$ cat src/rtl/text_cmd_ctrl.sv
// UART byte-command decoder for a text screen buffer: col, row, char, terminator writes one cell; 0x80 clears the screen.
// Writes appear the cycle after the byte event; bytes arriving during a clear are dropped and flagged on ovr_o.
module text_cmd_ctrl #(
  parameter int N_COL         = 80,
  parameter int N_ROW         = 30,
  parameter int N_COL_WIDTH   = 7,
  parameter int N_ROW_WIDTH   = 5,
  parameter int N_CHARS_WIDTH = 7,
  parameter logic [N_CHARS_WIDTH-1:0] CLEAR_CHAR = 7'h20
) (
  input  logic                     clk_i,
  input  logic                     rstn_i,
  input  logic                     rx_valid_i,
  input  logic [7:0]               rx_data_i,
  output logic                     wr_en_o,
  output logic [N_COL_WIDTH-1:0]   col_w_o,
  output logic [N_ROW_WIDTH-1:0]   row_w_o,
  output logic [N_CHARS_WIDTH-1:0] din_o,
  output logic                     busy_o,
  output logic                     err_o,
  output logic                     ovr_o
);

  typedef enum logic [2:0] {S_COL, S_ROW, S_DATA, S_TERM, S_CLEAR} state_t;

  state_t                 state;
  logic                   rx_valid_q;
  logic                   discard;
  logic                   clr_last;
  logic [N_COL_WIDTH-1:0] col, clr_col, clr_col_nxt;
  logic [N_ROW_WIDTH-1:0] row, clr_row, clr_row_nxt;
  logic                   ev;
  logic                   clr_at_end;
  logic                   clr_issue;

  assign ev         = rx_valid_i & ~rx_valid_q;
  assign clr_at_end = (int'(clr_col) == N_COL - 1) && (int'(clr_row) == N_ROW - 1);
  // The clear counters always hold the next cell to write, so the first write can go out on the 0x80 edge itself.
  assign clr_issue  = ((state == S_COL) && ev && (rx_data_i == 8'h80)) ||
                      ((state == S_CLEAR) && !clr_last);

  always_comb begin
    clr_col_nxt = clr_col + 1'b1;
    clr_row_nxt = clr_row;
    if (int'(clr_col) == N_COL - 1) begin
      clr_col_nxt = '0;
      clr_row_nxt = (int'(clr_row) == N_ROW - 1) ? '0 : clr_row + 1'b1;
    end
  end

  always_ff @(posedge clk_i or negedge rstn_i) begin
    if (!rstn_i) begin
      state      <= S_COL;
      rx_valid_q <= 1'b0;
      discard    <= 1'b0;
      clr_last   <= 1'b0;
      col        <= '0;
      row        <= '0;
      clr_col    <= '0;
      clr_row    <= '0;
      wr_en_o    <= 1'b0;
      col_w_o    <= '0;
      row_w_o    <= '0;
      din_o      <= '0;
      busy_o     <= 1'b0;
      err_o      <= 1'b0;
      ovr_o      <= 1'b0;
    end else begin
      rx_valid_q <= rx_valid_i;
      wr_en_o    <= 1'b0;
      err_o      <= 1'b0;
      ovr_o      <= 1'b0;
      case (state)
        S_COL: if (ev) begin
          if (rx_data_i[7]) begin
            if (rx_data_i == 8'h80) state <= S_CLEAR;
            else                    err_o <= 1'b1;
          end else begin
            col   <= (int'(rx_data_i[6:0]) >= N_COL) ? N_COL_WIDTH'(int'(rx_data_i[6:0]) - N_COL)
                                                     : N_COL_WIDTH'(rx_data_i[6:0]);
            state <= S_ROW;
          end
        end
        S_ROW: if (ev) begin
          row     <= N_ROW_WIDTH'(rx_data_i[4:0]);
          discard <= int'(rx_data_i[4:0]) >= N_ROW;
          err_o   <= int'(rx_data_i[4:0]) >= N_ROW;
          state   <= S_DATA;
        end
        S_DATA: if (ev) begin
          if (!discard) begin
            wr_en_o <= 1'b1;
            col_w_o <= col;
            row_w_o <= row;
            din_o   <= N_CHARS_WIDTH'(rx_data_i[6:0]);
          end
          state <= S_TERM;
        end
        S_TERM: if (ev) begin
          discard <= 1'b0;
          err_o   <= (rx_data_i != 8'h0A);
          state   <= S_COL;
        end
        S_CLEAR: begin
          if (ev) ovr_o <= 1'b1;
          if (clr_last) begin
            clr_last <= 1'b0;
            busy_o   <= 1'b0;
            state    <= S_COL;
          end
        end
        default: state <= S_COL;
      endcase
      if (clr_issue) begin
        wr_en_o  <= 1'b1;
        busy_o   <= 1'b1;
        col_w_o  <= clr_col;
        row_w_o  <= clr_row;
        din_o    <= CLEAR_CHAR;
        clr_col  <= clr_col_nxt;
        clr_row  <= clr_row_nxt;
        clr_last <= clr_at_end;
      end
    end
  end

endmodule

$ cat config.mk
export PLATFORM = ihp-sg13g2
export DESIGN_NAME = text_cmd_ctrl
export DESIGN_NICKNAME = d
export VERILOG_FILES = /design/src/rtl/text_cmd_ctrl.sv
export SDC_FILE = /design/constraint.sdc
export NUM_CORES = 1
export LEC_CHECK = 0
export BUFFER_PORTS_ARGS = -buffer_cell sg13g2_buf_2
export CORE_ASPECT_RATIO = 0.8
export CORE_MARGIN = 24
export CORE_UTILIZATION = 30
export DETAILED_ROUTE_END_ITERATION = 7
export PLACE_DENSITY = 0.46
export RECOVER_POWER = 100
export SYNTH_ARGS = -nofsm -noshare
export SYNTH_HDL_FRONTEND = slang
export SYNTH_SLANG_ARGS = --single-unit
$ cat constraint.sdc
create_clock -name clk_i -period 1.56 [get_ports clk_i]
set_clock_uncertainty 0.05 [all_clocks]
set_input_delay 0.156 -clock clk_i [delete_from_list [all_inputs] [get_ports clk_i]]
set_output_delay 0.156 -clock clk_i [all_outputs]
set_load 0.01 [all_outputs]
Word-level counts from Yosys, hierarchy flattened
Cells that the tools add are included.
{"block": "op_classes", "addsub": 3, "magnitude_cmp": 2, "eq_ne": 15, "muxes": 43, "bitwise_logic": 3, "n_reduce_logical": 19}
{"op": "7-bit two-way mux", "count": 10}
{"op": "5-bit two-way mux", "count": 5}
{"op": "3-bit two-way mux", "count": 7}
{"op": "1-bit two-way mux", "count": 18}
{"op": "3-bit case mux with 5 select lines", "count": 1}
{"op": "2-bit inequality test (second input constant)", "count": 5}
{"op": "2-bit nonzero test", "count": 5}
{"op": "3-bit AND reduction", "count": 3}
{"op": "8-bit == test (second input constant)", "count": 1}
{"op": "8-bit by 4-bit inequality test with 1-bit output (second input constant)", "count": 1}
{"op": "7-bit by 1-bit adder with 7-bit output (second input constant)", "count": 1}
{"op": "7-bit == test (second input constant)", "count": 1}
{"op": "7-bit >= comparator (second input constant)", "count": 1}
{"op": "7-bit subtractor (second input constant)", "count": 1}
{"op": "3-bit by 2-bit == test with 1-bit output (second input constant)", "count": 2}
{"op": "2-bit AND reduction", "count": 3}
{"op": "6-bit AND reduction", "count": 1}
{"op": "5-bit by 1-bit adder with 5-bit output (second input constant)", "count": 1}
{"op": "5-bit by 3-bit == test with 1-bit output (second input constant)", "count": 1}
{"op": "5-bit >= comparator (second input constant)", "count": 1}
{"op": "1-bit logical AND", "count": 4}
{"op": "3-bit by 1-bit == test with 1-bit output (second input constant)", "count": 1}
{"op": "3-bit == test (second input constant)", "count": 1}
{"op": "3-bit logical NOT", "count": 1}
{"op": "other kinds (8)", "count": 9}
{"block": "totals", "ff_bits": 53}

Depth between registers and ports, before layout
Gate-level depths: netlist of run 1.
{"block": "depth", "word_depth": 7, "depth_mapped": 9, "depth_no_buf": 6}

Least setup slack after synthesis of run 1
Ideal clock, no wire load.
{"block": "synth_timing", "path_type": "register to register", "from": "register clr_col[1]", "to": "register clr_row[4]", "t_arrival_ns": 1.046, "required_time_ns": 1.388, "slack_ns": 0.342, "path_stages_with_launch": 6, "path_cell_list": "dfrbpq_1 > nand4_1 > nor4_2 > nand4_1 > nor2_2 > mux2_1"}
{"block": "synth_between", "elab_chain_len": 2}
{"element": "start: declaration", "line": "30", "rtl": "logic [N_COL_WIDTH-1:0] col, clr_col, clr_col_nxt;"}
{"element": "start signal: assignment", "line": "120", "rtl": "clr_col <= clr_col_nxt;"}
{"element": "7-bit == test", "line": "45", "rtl": "if (int'(clr_col) == N_COL - 1) begin"}
{"element": "2-bit AND reduction (no source line)"}
{"element": "end signal: assignment", "line": "121", "rtl": "clr_row <= clr_row_nxt;"}
{"element": "end: declaration", "line": "31", "rtl": "logic [N_ROW_WIDTH-1:0] row, clr_row, clr_row_nxt;"}
No other way between the ends.
A chain may end at the register's enable or synchronous reset.

Final worst setup path of run 1
{"block": "layout_timing", "from": "input port rx_valid_i", "to": "register clr_col[1]"}
{"block": "layout_between", "elab_chain_len": 4}
{"element": "start: declaration", "line": "13", "rtl": "input logic rx_valid_i,"}
{"element": "1-bit bitwise AND", "line": "36", "rtl": "assign ev = rx_valid_i & ~rx_valid_q;"}
{"element": "1-bit logical AND (2 in a row)", "line": "39", "rtl": "assign clr_issue = ((state == S_COL) && ev && (rx_data_i == 8'h80)) ||"}
{"element": "1-bit logical OR", "line": "39"}
No other way between the ends.

==> impl_metrics.toml, run 1 <==
[status]
status = "complete, no violations"

[drt]
drc = 0
wl_um = 8460
num_vias = 1824
drt_iter0_markers = 80
drt_first_pass_iters = 4
ant_nets = 0
routedWlPerCell_um = 28.4
via_per_inst = 6.12

[global_routing]
grt_pass1_vias = 1967
grt_max_degree = 9
grt_pass1_wl_um = 13100
grt_usage_pct = 4.16
grt.overflow.total = 0
antenna_found_initial = 0

[clocking]
clkTransAtPathRegs_ps = 50
insertion_delay_ps = 240
htreeDepth = 3
ctsLongestPathBuffers = 2
cts_buffers = 9
cts_root_buffer = "buf_4"
cts_sinks = 53
cts_tree = "done"

[sta]
final_max_slew_viol_count = 0
drv_fanout = 0
finalHoldViolCount = 0
setup_tns_ps = 0
whs_ps = 70.3
worstMarginPinSlew_ps = 306
fin_crit_ps = 1470
min_period_over_period_pct = 94.4
relSlewSlack_pct = 87.8
setup_viol = 0
rsz0062_at_grt = "no"
fmax_mhz = 679

[setup_path]
cp-start-kind = "input pin"
end_kind = "flop"
cp.required_ps = 1630
crit_fanout = 8
timing_worst_setup_path_type = "in -> reg"
crit_arrival_ps = 1550

[power_and_ir_drop]
power.density_mw_per_mm2 = 742
max-vdd-ir-drop_v = 0.00482
leakage_nw = 567

[floorplan]
fp.coreArea_sq_mm = 0.0137
initial_utilization_pct = 31.7
die_w_um = 183
die_y_um = 156
pin_count = 34
rows = 27
taps = 0
die_area_sq_mm = 0.0284

[synth]
yosysSeqAreaShare_pct = 59.7
synthesis.area_sq_mm = 0.00435
yosys_register_bits = 53
synth_cells = 232
syn_nets = 243
avgSynthCellArea_sq_um = 18.8
yosys_warnings = 1
synth.distinct_cells = 26

[place]
hpwl_um = 6450
place.gp.congestion = 0.494
port_buffers = 33

[cells_and_area]
nets = 308
area_growth_syn_to_layout_pct = 12.6
drive_above_1_share_pct = 8.72
n_antenna_cell = 0

[hold_path]
hold_path.class = "in -> reg"

[flow_run]
drv_cap = 0
==> critical path, cell delays in order <==
cell	delay [ps]
dlygate4sd3_1	350
buf_2	80
nor2b_1	150
and4_1	200
a22oi_1	180
inv_4	90
buf_1	150
nand2_1	100
xnor2_1	100
==> worst paths after layout <==
kind	slack, ps	to	cells past startpoint	start
max in group asynchronous	750	clr_row[3]$_DFFE_PN0P_	3	rstn_i
min reg2reg	240	clr_last$_DFFE_PN0P_	2	clr_last$_DFFE_PN0P_
min in group asynchronous	160	row[0]$_DFFE_PN0P_	1	rstn_i
min	70	din_o[0]$_DFFE_PN0P_	3	rx_data_i[0]
max	90	clr_col[1]$_DFFE_PN0P_	9	rx_valid_i
max reg2reg	230	col_w_o[1]$_DFFE_PN0P_	6	state[0]$_DFFE_PN0P_
==> metal layers <==
| metal | wire (um) | up-vias | part of all wire, % | global-route usage, % |
|---|---|---|---|---|
| Metal2 | 4190 | 846 | 50 | 9.54 |
| Metal3 | 4220 | 10 | 50 | 7.34 |
| Metal1 | - | 968 | - | - |
| Metal5 | 0 | - | 0 | 0 |
| Metal4 | 51 | 0 | 0.60 | 0 |
==> kinds of logic after synthesis <==
logic type	count (synthesis)	synth area share [%]
AOI/OAI and AO/OA	48	10.6
xor gates and xnor gates	7	2.34
buffers and inverters	27	4.30
and+or+nand+nor	83	17.2
muxes	14	5.84
DFF	53	59.7
==> state kept, by name (all words and copies together) (netlist names) <==
name        cells
ovr_o           1
row             5
clr_last        1
wr_en_o         1
col_w_o         7
rx_valid_q      1
row_w_o         5
din_o           7
clr_row         5
busy_o          1
col             7
discard         1
clr_col         7
err_o           1
state           3
==> cells in the mapped netlist <==
cell | instances | area, sq um
a21o_1 | 1 | 12.7
a21oi_1 | 12 | 109
a22oi_1 | 13 | 141
and2_1 | 2 | 18.1
and4_1 | 2 | 29.0
buf_1 | 2 | 14.5
buf_2 | 6 | 54.4
buf_4 | 1 | 14.5
dfrbpq_1 | 53 | 2600
inv_1 | 17 | 92.5
inv_4 | 1 | 10.9
mux2_1 | 14 | 254
nand2_1 | 26 | 189
nand2b_1 | 6 | 54.4
nand3_1 | 7 | 63.5
nand3b_1 | 2 | 25.4
nand4_1 | 5 | 54.4
nor2_1 | 14 | 102
nor2_2 | 2 | 21.8
nor2b_1 | 7 | 63.5
nor3_1 | 4 | 36.3
nor4_2 | 3 | 65.3
o21ai_1 | 22 | 200
or2_1 | 3 | 27.2
xnor2_1 | 6 | 87.1
xor2_1 | 1 | 14.5
==> stage by stage <==
step	utilization [%]	cell area (sq um)	power [mW]	std cells	worst slack [ps]
2_1_floorplan	-	4350	2.89	232	342
6_report	35.7	4900	3.63	298	86.7
3_5_place_dp	34.8	4780	3.21	284	142
3_3_place_gp	34.8	4780	3.22	284	201
5_1_grt	35.7	4900	3.83	298	19.8
4_1_cts	36.0	4940	3.73	297	24.6
==> cells in the final DEF (no fill, tap or decap), types with 4 or more instances in the layout <==
master / instances
dfrbpq_1: 53
buf_1: 50
nand2_1: 25
o21ai_1: 22
inv_1: 20
nor2_1: 15
mux2_1: 14
a22oi_1: 13
a21oi_1: 12
buf_2: 11
buf_4: 10
nor2b_1: 7
nand3_1: 7
nand2b_1: 6
xnor2_1: 6
nand4_1: 5
nor3_1: 4
==> timing repair <==
item,4_1_cts,5_1_grt
endpoints found under the setup margin,0,7
hold endpoints to repair,1,0
resized for setup,0,4
setup buffers,0,1
hold buffers,1,0
==> area by class of cell <==
| cell class | count | area [sq um] |
|---|---|---|
| Clock buffer | 9 | 131 |
| Clock inverter | 3 | 16.3 |
| Fill cell | 893 | 8820 |
| Inverter | 18 | 103 |
| Multi-Input combinational cell | 152 | 1560 |
| Sequential cell | 53 | 2600 |
| Timing Repair Buffer | 63 | 494 |
==> power breakdown <==
part / switching (mW) / internal (mW)
clock: 0.298 / 0.219
sequential: 0.126 / 2.38
combinational: 0.324 / 0.283
No activity file was read; power rests on OpenSTA's default activity.
==> run 2, diff against run 1 <==
--- a/config.mk
+++ b/config.mk
@@ -11,7 +11,6 @@
 export CORE_UTILIZATION = 30
 export DETAILED_ROUTE_END_ITERATION = 7
 export PLACE_DENSITY = 0.46
-export RECOVER_POWER = 100
 export SYNTH_ARGS = -nofsm -noshare
 export SYNTH_HDL_FRONTEND = slang
 export SYNTH_SLANG_ARGS = --single-unit
==> run 2 against run 1 <==
  * First-iteration DRC count shrank 8.8%
  * Die area is the same
  * Sequential share of layout area shrank 0.68 points
  * Critical path depth is the same
  * Sequential cell count is the same
  * Highest routed layer unchanged
==> impl_metrics.toml, run 2 (synthesis results as in run 1) <==
[sta]
setup_viol = 0
min_period_over_period_pct = 94.9
fmax_mhz = 675
final_max_slew_viol_count = 0
finalHoldViolCount = 0
worstMarginPinSlew_ps = 306
setup_tns_ps = 0
relSlewSlack_pct = 87.8
whs_ps = 69.7
fin_crit_ps = 1480
rsz0062_at_grt = "no"
drv_fanout = 0

[floorplan]
die_w_um = 183
pin_count = 34
fp.coreArea_sq_mm = 0.0137
die_area_sq_mm = 0.0284
die_y_um = 156
rows = 27
taps = 0
initial_utilization_pct = 31.7

[drt]
via_per_inst = 6.10
wl_metal4_um = 32
dr_wl_metal3_um = 4220
ant_nets = 0
num_vias = 1818
wl_metal2_um = 4250
drt_iter0_markers = 73
drt_first_pass_iters = 4
drc = 0
wl_um = 8500
routedWlPerCell_um = 28.5

[setup_path]
critPathLaunch = "rx_valid_i"
cp-start-kind = "input pin"
end_kind = "flop"
cp_cell_sequence = "dlygate4sd3_1, buf_2, nor2b_1, and4_1, a22oi_1, inv_4, buf_1, nand2_1, xnor2_1"
crit_fanout = 8
cp.required_ps = 1630
cpMaxStageDelayCell = "dlygate4sd3_1"
max_stage_delay_ps = 350
crit_arrival_ps = 1550
cp_top_family = "buffers and inverters"
rr_startpoint = "state[2]$_DFFE_PN0P_"
timing_worst_setup_path_type = "in -> reg"
critPathBufInv = 4

[cells_and_area]
nets = 308
drive_above_1_share_pct = 18.5
mostFrequentLayoutCells = "dfrbpq_1 (53), buf_2 (38), nand2_1 (25)"
layout_commonest_cell = "dfrbpq_1"
n_antenna_cell = 0
area_growth_syn_to_layout_pct = 14.0

[global_routing]
grt_max_degree = 9
gr-usage-metal4_pct = 0
grt_pass1_wl_um = 13100
grtUsagemetal2_pct = 9.54
grt-busiest-layer = "Metal2"
grt_usage_pct = 4.16
grt.overflow.total = 0
use_metal3_pct = 7.34
grt_pass1_vias = 1967
antenna_found_initial = 0

[status]
status = "complete, no violations"

[place]
port_buffers = 33
place.gp.congestion = 0.494
hpwl_um = 6450

[clocking]
insertion_delay_ps = 240
ctsLongestPathBuffers = 2
clkTransAtPathRegs_ps = 50
cts_tree = "done"
cts_sinks = 53
htreeDepth = 3
cts_root_buffer = "buf_4"
cts_buffers = 9

[power_and_ir_drop]
power.density_mw_per_mm2 = 743
leakage_nw = 567
max-vdd-ir-drop_v = 0.00484
finalPower_mw = 3.69

[hold_path]
hold_path.class = "in -> reg"
worstHoldStart = "rx_data_i[0]"

[flow_run]
drv_cap = 0
## run 2: metal layers
layer	vias up	share of wire (%)
Metal5	-	0
Metal1	968	-
Metal2	840	50
Metal4	0	0.38
Metal3	10	50
## run 2: layout make-up
class                           count  area [sq um]
Timing Repair Buffer               63           543
Inverter                           18           103
Clock buffer                        9           131
Sequential cell                    53          2600
Fill cell                         877          8760
Clock inverter                      3          16.3
Multi-Input combinational cell    152          1570
## run 2: path summary, 6_finish.rpt
check	end	slack, ps	cells after the start
min in group asynchronous	row[3]$_DFFE_PN0P_	90	1
max in group asynchronous	col_w_o[3]$_DFFE_PN0P_	910	3
max reg2reg	col_w_o[1]$_DFFE_PN0P_	230	6
max	clr_col[1]$_DFFE_PN0P_	80	9
min	din_o[0]$_DFFE_PN0P_	70	3
min reg2reg	clr_last$_DFFE_PN0P_	240	2
## run 2: where the power goes
group	internal, mW	switching, mW	total, mW
clock network	0.219	0.298	0.518
logic	0.330	0.327	0.657
registers	2.38	0.130	2.51
total	2.93	0.755	3.69
## run 2: what timing repair did
action | 4_1_cts | 5_1_grt
gates resized for setup | 0 | 4
hold endpoints to repair | 1 | 0
hold buffers | 1 | 0
endpoints found under the setup margin | 0 | 7
setup buffers | 0 | 1
## run 2: worst min-delay path, stage by stage
cell and delay (ps):
buf_2 80, nand2_1 40, a21oi_1 50
## run 2: through the flow
step	setup WS [ps]	utilization, %	std cells	area (sq um)
2_1_floorplan	342	-	232	4350
5_1_grt	19.8	36.2	298	4960
6_report	79.2	36.2	298	4960
3_3_place_gp	201	34.8	284	4780
4_1_cts	24.6	36.0	297	4940
3_5_place_dp	142	34.8	284	4780
==> run 3, diff against run 2 <==
--- a/config.mk
+++ b/config.mk
@@ -5,12 +5,13 @@
 export SDC_FILE = /design/constraint.sdc
 export NUM_CORES = 1
 export LEC_CHECK = 0
+export ABC_AREA = 1
 export BUFFER_PORTS_ARGS = -buffer_cell sg13g2_buf_2
 export CORE_ASPECT_RATIO = 0.8
 export CORE_MARGIN = 24
 export CORE_UTILIZATION = 30
 export DETAILED_ROUTE_END_ITERATION = 7
-export PLACE_DENSITY = 0.46
+export PLACE_DENSITY = 0.45
 export SYNTH_ARGS = -nofsm -noshare
 export SYNTH_HDL_FRONTEND = slang
 export SYNTH_SLANG_ARGS = --single-unit
==> run 3 against run 2 <==
  * Core utilization down 0.65 points
  * Sequential share of layout area down 2.7 points
  * Hold slack worse by 37 ps
  * Sequential cell count unchanged
  * Critical endpoint is now col_w_o[0]$_DFFE_PN0P_
  * Largest power group unchanged
==> impl_metrics.toml, run 3 <==
[status]
status = "complete, no violations"

[cells_and_area]
register_area_sq_mm = 0.00260
nets = 361
drive_above_1_share_pct = 21.1
num-fill-cells = 983
area_growth_syn_to_layout_pct = 12.1
multi_input_comb_area_sq_mm = 0.00175
mostFrequentLayoutCells = "nand2_1 (53), dfrbpq_1 (53), inv_1 (36), buf_2 (36), nor2_1 (31)"
n_antenna_cell = 0
finalCoreUtilization_pct = 35.5

[synth]
syn_nets = 303
yosysSeqAreaShare_pct = 55.6
yosys_warnings = 1
avgSynthCellArea_sq_um = 16.0
yosys_register_bits = 53
synth_top_area_share_pct = 55.6
synth_top_area_cell = "dfrbpq_1"
synthTopCellsByCount = "dfrbpq_1 (53), nand2_1 (53), inv_1 (33)"
synth.distinct_cells = 25
synth.area.top_cells = "dfrbpq_1 (56%), nand2_1 (8.2%), nor2_1 (4.8%), o21ai_1 (4.5%), a21oi_1 (4.1%)"
synthesis.area_sq_mm = 0.00467
synthFlopType = "dfrbpq_1"
synth_cells = 292

[global_routing]
grt_max_degree = 9
antenna_found_initial = 0
grt_pass1_wl_um = 14300
grt_pass1_vias = 2176
grt.overflow.total = 0
grt_usage_pct = 4.20

[flow_run]
drv_cap = 0

[floorplan]
pin_count = 34
fp.coreArea_sq_mm = 0.0147
taps = 0
rows = 28
initial_utilization_pct = 31.7
die_w_um = 187
die_y_um = 160
die_area_sq_mm = 0.0299

[drt]
drc = 0
ant_nets = 0
wl_um = 8960
num_vias = 2016
drt_first_pass_iters = 4
via_per_inst = 5.74
routedWlPerCell_um = 25.5
drt_iter0_markers = 159

[power_and_ir_drop]
p_comb_share_pct = 17.6
finalPower_mw = 4.00
seq_power_share_pct = 63.1
clockPowerShare_pct = 19.3
power.density_mw_per_mm2 = 765
leakage_nw = 609
p_int_mw = 3.14
p_sw_share_pct = 21.5
p_switching_mw = 0.861
max-vdd-ir-drop_v = 0.00779

[setup_path]
crit_arrival_ps = 1260
critPathBufInv = 2
cp_top_family = "simple AND/OR/NAND/NOR gates"
cp-start-kind = "flop"
cp.required_ps = 1570
end_kind = "flop"
cpMaxStageDelayCell = "dfrbpq_1"
cp_cell_sequence = "inv_1, nor3_1, nand2_2, nand3_1, buf_1, nor2_1, nor2_1"
worst_path_most_repeated_cell = "nor2_1"
crit_fanout = 8
max_stage_delay_ps = 240
timing_worst_setup_path_type = "reg -> reg"

[clocking]
htreeDepth = 3
cts_sinks = 53
insertion_delay_ps = 180
cts_tree = "done"
clkTransAtPathRegs_ps = 30
ctsLongestPathBuffers = 2
cts_hold_buffers = 0
cts_resized = 0
post-cts-setup-buffers = 0
cts_buffers = 9
cts_root_buffer = "buf_8"

[hold_path]
hold_path.class = "in -> reg"

[sta]
setup_viol = 0
worstMarginPinSlew_ps = 256
finalHoldViolCount = 0
relSlewSlack_pct = 89.8
min_period_over_period_pct = 80.1
rsz0062_at_grt = "no"
final_max_slew_viol_count = 0
fmax_mhz = 800
fin_crit_ps = 1250
drv_fanout = 0
setup_tns_ps = 0

[place]
hpwl_um = 7100
port_buffers = 33
place.gp.congestion = 0.474
-- run 3: path summary, 6_finish.rpt --
| kind | slack, ps | endpoint | cells past startpoint | start |
|---|---|---|---|---|
| min reg2reg | 240 | row_w_o[0]$_DFFE_PN0P_ | 2 | row_w_o[0]$_DFFE_PN0P_ |
| max | 310 | col_w_o[0]$_DFFE_PN0P_ | 7 | state[1]$_DFFE_PN0P_ |
| min in group asynchronous | 160 | col_w_o[0]$_DFFE_PN0P_ | 1 | rstn_i |
| min | 30 | rx_valid_q$_DFF_PN0_ | 1 | rx_valid_i |
| max reg2reg | 310 | col_w_o[0]$_DFFE_PN0P_ | 7 | state[1]$_DFFE_PN0P_ |
| max in group asynchronous | 810 | rx_valid_q$_DFF_PN0_ | 3 | rstn_i |
-- run 3: layout make-up --
class                           count  area share [%]
Clock buffer                        9            4.06
Clock inverter                      3           0.312
Inverter                           36            3.92
Multi-Input combinational cell    196            33.4
Sequential cell                    53            49.6
Timing Repair Buffer               54            8.74
-- run 3: power groups by stage --
stage / clock (mW) / combinational, mW / sequential, mW
5_1_grt: 0.845 / 0.802 / 2.57
6_report: 0.771 / 0.704 / 2.53
3_5_place_dp: 0 / 0.720 / 2.55
2_1_floorplan: 0 / 0.382 / 2.56
3_3_place_gp: 0 / 0.736 / 2.55
4_1_cts: 0.794 / 0.727 / 2.54
-- run 3: kinds of logic after synthesis --
group / synth area share [%]
AOI/OAI and AO/OA: 9.06
xor gates and xnor gates: 2.18
buffers and inverters: 6.96
DFF: 55.6
muxes: 0.389
and+or+nand+nor: 25.8
-- run 3: routing by layer --
layer	wire [um]	track usage, %	vias to the layer above
Metal1	-	-	1087
Metal2	4160	8.77	899
Metal3	4730	8.06	26
Metal4	62	0	4
Metal5	12	0	-
-- run 3: metrics by stage --
step | cells | area, sq um | hold slack (ps) | worst slack (ps)
2_1_floorplan | 292 | 4670 | 138 | 569
3_3_place_gp | 339 | 5000 | 209 | 284
3_5_place_dp | 339 | 5000 | 213 | 258
4_1_cts | 351 | 5230 | 21.3 | 298
5_1_grt | 351 | 5230 | 22.1 | 142
6_report | 351 | 5230 | 33.0 | 310
